$ cat config.mk
export PLATFORM = ihp-sg13g2
export DESIGN_NAME = chacha20_stream_host
export DESIGN_NICKNAME = d
export VERILOG_FILES = /design/src/rtl/chacha20_pkg.sv /design/src/rtl/chacha20_word_deserializer.sv /design/src/rtl/chacha20_stream_host.sv
export SDC_FILE = /design/constraint.sdc
export NUM_CORES = 2
export LEC_CHECK = 0
export BUFFER_PORTS_ARGS = -buffer_cell sg13g2_buf_2
export CAP_MARGIN = 20
export CORE_ASPECT_RATIO = 1.5
export CORE_MARGIN = 30
export CORE_UTILIZATION = 57
export CTS_BUF_LIST = sg13g2_buf_4 sg13g2_buf_8
export CTS_CLUSTER_DIAMETER = 50
export DETAILED_ROUTE_END_ITERATION = 6
export GPL_ROUTABILITY_DRIVEN = 0
export HOLD_SLACK_MARGIN = 0.15
export PLACE_DENSITY_LB_ADDON = 0.1
export SYNTH_ARGS = -nofsm -noshare
export SYNTH_HDL_FRONTEND = slang
export SYNTH_SLANG_ARGS = --single-unit
$ cat constraint.sdc
create_clock -name clk -period 14.29 [get_ports clk]
set_input_delay 2.858 -clock clk [delete_from_list [all_inputs] [get_ports clk]]
set_output_delay 2.858 -clock clk [all_outputs]
set_load 0.1 [all_outputs]
$ cat src/rtl/chacha20_pkg.sv
// Shared constants, host FSM state type and word-slicing helper for the
// ChaCha20 word-stream host.
package chacha20_pkg;

    localparam int WORD_W          = 32;
    localparam int WORDS_PER_BLOCK = 16;
    localparam int BLOCK_W         = WORD_W * WORDS_PER_BLOCK;

    typedef enum logic [2:0] {
        IDLE  = 3'd0,
        START = 3'd1,
        SEND  = 3'd2,
        WAIT  = 3'd3,
        HOLD  = 3'd4
    } host_state_t;

    // Word k of a block lives in bits [32k+31:32k].
    function automatic logic [WORD_W-1:0] word_of(input logic [BLOCK_W-1:0] blk,
                                                   input logic [3:0]         idx);
        return blk[int'(idx)*WORD_W +: WORD_W];
    endfunction

endpackage

$ cat src/rtl/chacha20_word_deserializer.sv
// 16x32 right-shifting capture register. Each enabled cycle the incoming
// word enters the top slot and everything moves down one word, so after 16
// shifts the first word received sits in [31:0].
module chacha20_word_deserializer
    import chacha20_pkg::*;
(
    input  logic               clk,
    input  logic               shift,
    input  logic [WORD_W-1:0]  din,
    output logic [BLOCK_W-1:0] q_shifted
);

    logic [BLOCK_W-1:0] capture;

    // Value the register takes if this cycle shifts; lets the host grab the
    // block including the word arriving together with done.
    assign q_shifted = {din, capture[BLOCK_W-1:WORD_W]};

    // Capture register; pure datapath, fully overwritten by 16 shifts, so no reset.
    always_ff @(posedge clk) begin
        if (shift) begin
            capture <= q_shifted;
        end
    end

endmodule

$ cat src/rtl/chacha20_stream_host.sv
// Host-side driver for the ChaCha20 32-bit word-stream wrapper: accepts a
// 512-bit block, pulses start, streams 16 words out, collects 16 result
// words ending at done, and hands the block downstream, with a bounded wait.
module chacha20_stream_host
    import chacha20_pkg::*;
#(
    parameter int TIMEOUT_CYCLES = 1024,
    parameter int CNT_W          = 16
) (
    input  logic               clk,
    input  logic               rst,
    input  logic               blk_valid,
    output logic               blk_ready,
    input  logic [BLOCK_W-1:0] blk_data,
    output logic               res_valid,
    input  logic               res_ready,
    output logic [BLOCK_W-1:0] res_data,
    output logic               res_timeout,
    output logic               ws_start,
    output logic [WORD_W-1:0]  ws_data,
    input  logic [WORD_W-1:0]  ws_result,
    input  logic               ws_done,
    output logic               busy
);

    localparam logic [CNT_W-1:0] CNT_LAST = CNT_W'(TIMEOUT_CYCLES - 1);

    host_state_t        state;
    logic [3:0]         idx;
    logic [CNT_W-1:0]   cnt;
    logic [BLOCK_W-1:0] blk_lat;
    logic [BLOCK_W-1:0] cap_next;
    logic               shift_en;
    logic               accept;

    // Capture runs every WAIT cycle; stray done or words outside WAIT never touch it.
    assign shift_en = (state == WAIT);
    assign accept   = (state == IDLE) && blk_ready && blk_valid;

    chacha20_word_deserializer u_deser (
        .clk       (clk),
        .shift     (shift_en),
        .din       (ws_result),
        .q_shifted (cap_next)
    );

    // Input block holding register; only meaningful after an accept.
    always_ff @(posedge clk) begin
        if (accept) begin
            blk_lat <= blk_data;
        end
    end

    // Host FSM with all outputs registered.
    always_ff @(posedge clk or posedge rst) begin
        if (rst) begin
            state       <= IDLE;
            idx         <= '0;
            cnt         <= '0;
            blk_ready   <= 1'b0;
            res_valid   <= 1'b0;
            res_timeout <= 1'b0;
            res_data    <= '0;
            ws_start    <= 1'b0;
            ws_data     <= '0;
            busy        <= 1'b0;
        end else begin
            case (state)
                IDLE: begin
                    // blk_ready comes up one cycle after entering IDLE.
                    if (accept) begin
                        blk_ready <= 1'b0;
                        ws_start  <= 1'b1;
                        busy      <= 1'b1;
                        state     <= START;
                    end else begin
                        blk_ready <= 1'b1;
                    end
                end
                START: begin
                    ws_start <= 1'b0;
                    ws_data  <= word_of(blk_lat, 4'd0);
                    idx      <= 4'd0;
                    state    <= SEND;
                end
                SEND: begin
                    // idx is the word currently on ws_data.
                    if (idx == 4'd15) begin
                        ws_data <= '0;
                        cnt     <= '0;
                        state   <= WAIT;
                    end else begin
                        ws_data <= word_of(blk_lat, idx + 4'd1);
                        idx     <= idx + 4'd1;
                    end
                end
                WAIT: begin
                    // done takes priority over an expiring counter.
                    if (ws_done) begin
                        res_data    <= cap_next;
                        res_valid   <= 1'b1;
                        res_timeout <= 1'b0;
                        state       <= HOLD;
                    end else if (cnt == CNT_LAST) begin
                        res_data    <= '0;
                        res_valid   <= 1'b1;
                        res_timeout <= 1'b1;
                        state       <= HOLD;
                    end else begin
                        cnt <= cnt + CNT_W'(1);
                    end
                end
                HOLD: begin
                    if (res_ready) begin
                        res_valid   <= 1'b0;
                        res_timeout <= 1'b0;
                        busy        <= 1'b0;
                        state       <= IDLE;
                    end
                end
                default: begin
                    state <= IDLE;
                end
            endcase
        end
    end

endmodule

==> results.yml <==
floorplanning:
  start_util_pct: 57.1
  fp-row-count: 148
  io_pins: 1098
  die_w_um: 433
  chipHeight_um: 620
  core_sq_mm: 0.209
  dieArea_sq_mm: 0.269
  n_tap_cell: 0
worst_setup_path:
  critPathCapture: "blk_lat[361]"
  rr_startpoint: "idx[1]"
  rrSetupSlack_ns: 11.04
  startpoint_type: "input pin"
  crit_buf_inv: 9
  arrival_ns: 5.58
  path_max_fanout: 8
  r2r_cells: 13
  cp_num_cells: 12
  critPathTopFamily: "buffers and inverters"
  slowest_delay_ns: 0.43
  critPathRequiredTime_ns: 14.67
  crit_top_cell: "buf_1"
  critPathKind: "in -> reg"
  slowest_stage: "nor4_1"
  crit_path_start: "blk_valid"
  worstSetupEndpointType: "flip-flop"
  reg2reg_to: "ws_data[17]"
  crit_chain: "buf_2, nand2_1, nor4_1, buf_1, buf_1, buf_1, buf_1, buf_1, buf_1, buf_1, buf_1, mux2_1"
cts:
  cts_buffer_depth: 4
  cts_tree: "done"
  post_cts_resized: 0
  cts_buffers: 249
  clkTransAtPathRegs_ns: 0.03
  cts_setup_buffers: 0
  htreeDepth: 5
  hold_buffers: 0
  insertion_delay_ns: 0.51
  clock-sinks: 1564
  cts-root-buf: "buf_8"
status:
  status: "finished with violations"
  violations: "max-fanout violations"
yosys:
  yosysTopAreaCellShare_pct: 64.3
  synth_area_sq_mm: 0.119
  synth_ff_type: "dfrbpq_1"
  synth_cell_types: 35
  yosysMostFrequentCell: "dfrbpq_1"
  ys_seq_area_share_pct: 64.3
  yosysWarnings: 1
  ys_ff_latch: 1564
  synthCells: 4606
  synth_common_cells: "dfrbpq_1, mux2_1, a21o_1, and2_1, buf_2"
  synth.largest_area_cell: "dfrbpq_1"
  ys_top_cells_by_area: "dfrbpq_1, mux2_1, a21o_1"
  syn_avg_cell_area_sq_um: 25.9
timing:
  grt_setup_unrepaired: "no"
  worstMarginPinSlew_ns: 0.538
  hold_slack_ns: 0.300
  period_share_pct: 36.4
  hold_viol: 0
  slew-limit-headroom_pct: 78.6
  max_freq_mhz: 192
  slew_violations: 0
  setup-violations-final: 0
  fin_ws_ns: 9.08
  fin_worst_skew_ns: 0.0268
  finalSetupTns_ns: 0
  drv_fanout: 1
  period_needed_ns: 5.21
drt:
  ant_nets: 0
  drcViolationCount: 0
  wl_per_cell_um: 40.5
  dr.pass1.iters: 5
  wirelength_mm: 289
  num_vias: 42242
  vias_per_cell: 5.91
  drt_first_iter_violations: 2467
layout:
  finalNetCount: 7673
  antenna_cells: 0
  area_growth_pct: 19.4
  drive_above_1_share_pct: 19.1
job:
  drv_cap: 0
power_and_ir_drop:
  clkPwrFrac_pct: 14.7
  seqPwrFrac_pct: 54.9
  power.density_mw_per_mm2: 116
  p_int_mw: 11.5
  ir_worst_vdd_mv: 3.03
  combPwrFrac_pct: 30.4
  power_mw: 16.5
  p_sw_share_pct: 30.0
  p_switching_mw: 4.95
  p_leak_nw: 5090
global_routing:
  grt_max_degree: 17
  grt_usage_pct: 13.5
  overflow: 0
  antenna_found_initial: 1
  first_global_vias: 44772
  grt_pass1_wl_mm: 398
place:
  dp_slack_ns: 8.53
  port_buffers: 1097
  dpl.hpwl_mm: 244
hold_path:
  hold_path.class: "reg -> reg"
## cell families after synthesis
logic type             after synthesis  share of synthesized area (%)
flip-flops                        1564                           64.3
multiplexers                      1121                           18.7
AND/OR/NAND/NOR                    869                           6.56
AO/OA/AOI/OAI                      684                           6.93
buffers and inverters              362                           3.52
XOR/XNOR                             5                         0.0609
other                                1                        0.00609
## metrics by stage
step	instances	area (sq um)	util [%]
floorplan	5597	126000	-
global placement	6873	136000	65.2
detailed placement	6873	136000	65.2
CTS	7148	142000	68.2
global route	7148	142000	68.2
finish	7148	142000	68.2
## registers in the layout (all words and copies together), names as in the netlist, 3 cells and up
register and count:
idx 4, ws_data 32, blk_lat 512, u_deser.capture 480, res_data 512, cnt 16, state 3
## final cells by class
class	count	area, sq um
clock inverter	16	109
sequential	1564	76600
fill	9362	66400
clock buffer	259	6110
inverter	10	54.4
multi-input combinational	2679	38400
timing repair buffer	1628	13800
tie	992	7200
## tightest hold or removal path, delay by kind of cell (launching register included)
kind	cells	cell delay, ns
AOI/OAI and AO/OA	1	0.05
DFF	1	0.18
buffers and inverters	1	0.04
## power groups by stage
stage	clock network, mW	logic [mW]	registers, mW
floorplan	0	2.39	10.3
global placement	0	4.95	9.09
detailed placement	0	5.01	9.13
CTS	2.43	5.02	9.07
global route	2.59	5.28	9.20
finish	2.43	5.02	9.05
## how the worst min path moves through the flow
stage	slack [ns]	start	endpoint	cells past startpoint
global placement	0.28	ws_start	ws_start	2
detailed placement	0.29	ws_start	ws_start	2
global route	0.32	res_data[324]	res_data[324]	1
CTS	0.30	ws_start	ws_start	2
floorplan	0.28	cnt[9]	cnt[9]	2
finish	0.30	ws_start	ws_start	2
## cell usage in the layout, fill, tap and decap left out
cell type	synthesis	layout
nand3b_1	6	6
nand4_1	39	39
and4_1	3	3
o21ai_1	50	50
nor4_1	3	3
a221oi_1	2	2
or2_1	7	7
nor4_2	1	1
buf_8	9	259
and2_1	521	521
nand2_1	104	104
inv_2	0	6
mux4_1	95	95
mux2_1	1026	1026
nor3_2	1	1
a22oi_1	37	37
or3_1	5	5
tiehi	1	992
a21oi_1	50	50
buf_1	115	531
a21o_1	545	545
nand2b_1	40	40
or4_1	2	2
dfrbpq_1	1564	1564
and3_1	1	1
nand2_2	1	1
xnor2_1	2	2
nor2b_1	35	35
buf_2	169	1097
nand3_1	73	73
nor2_1	22	22
nor3_1	5	5
inv_4	0	2
inv_1	10	18
xor2_1	3	3
## metal layers
metal,wire [um],GRT usage (%),up-vias
Metal1,-,-,21650
Metal2,147000,32.0,19734
Metal3,132000,22.0,846
Metal5,386,0.0638,-
Metal4,9730,0.679,12
Note: power is estimated with default switching activity, not from simulation.
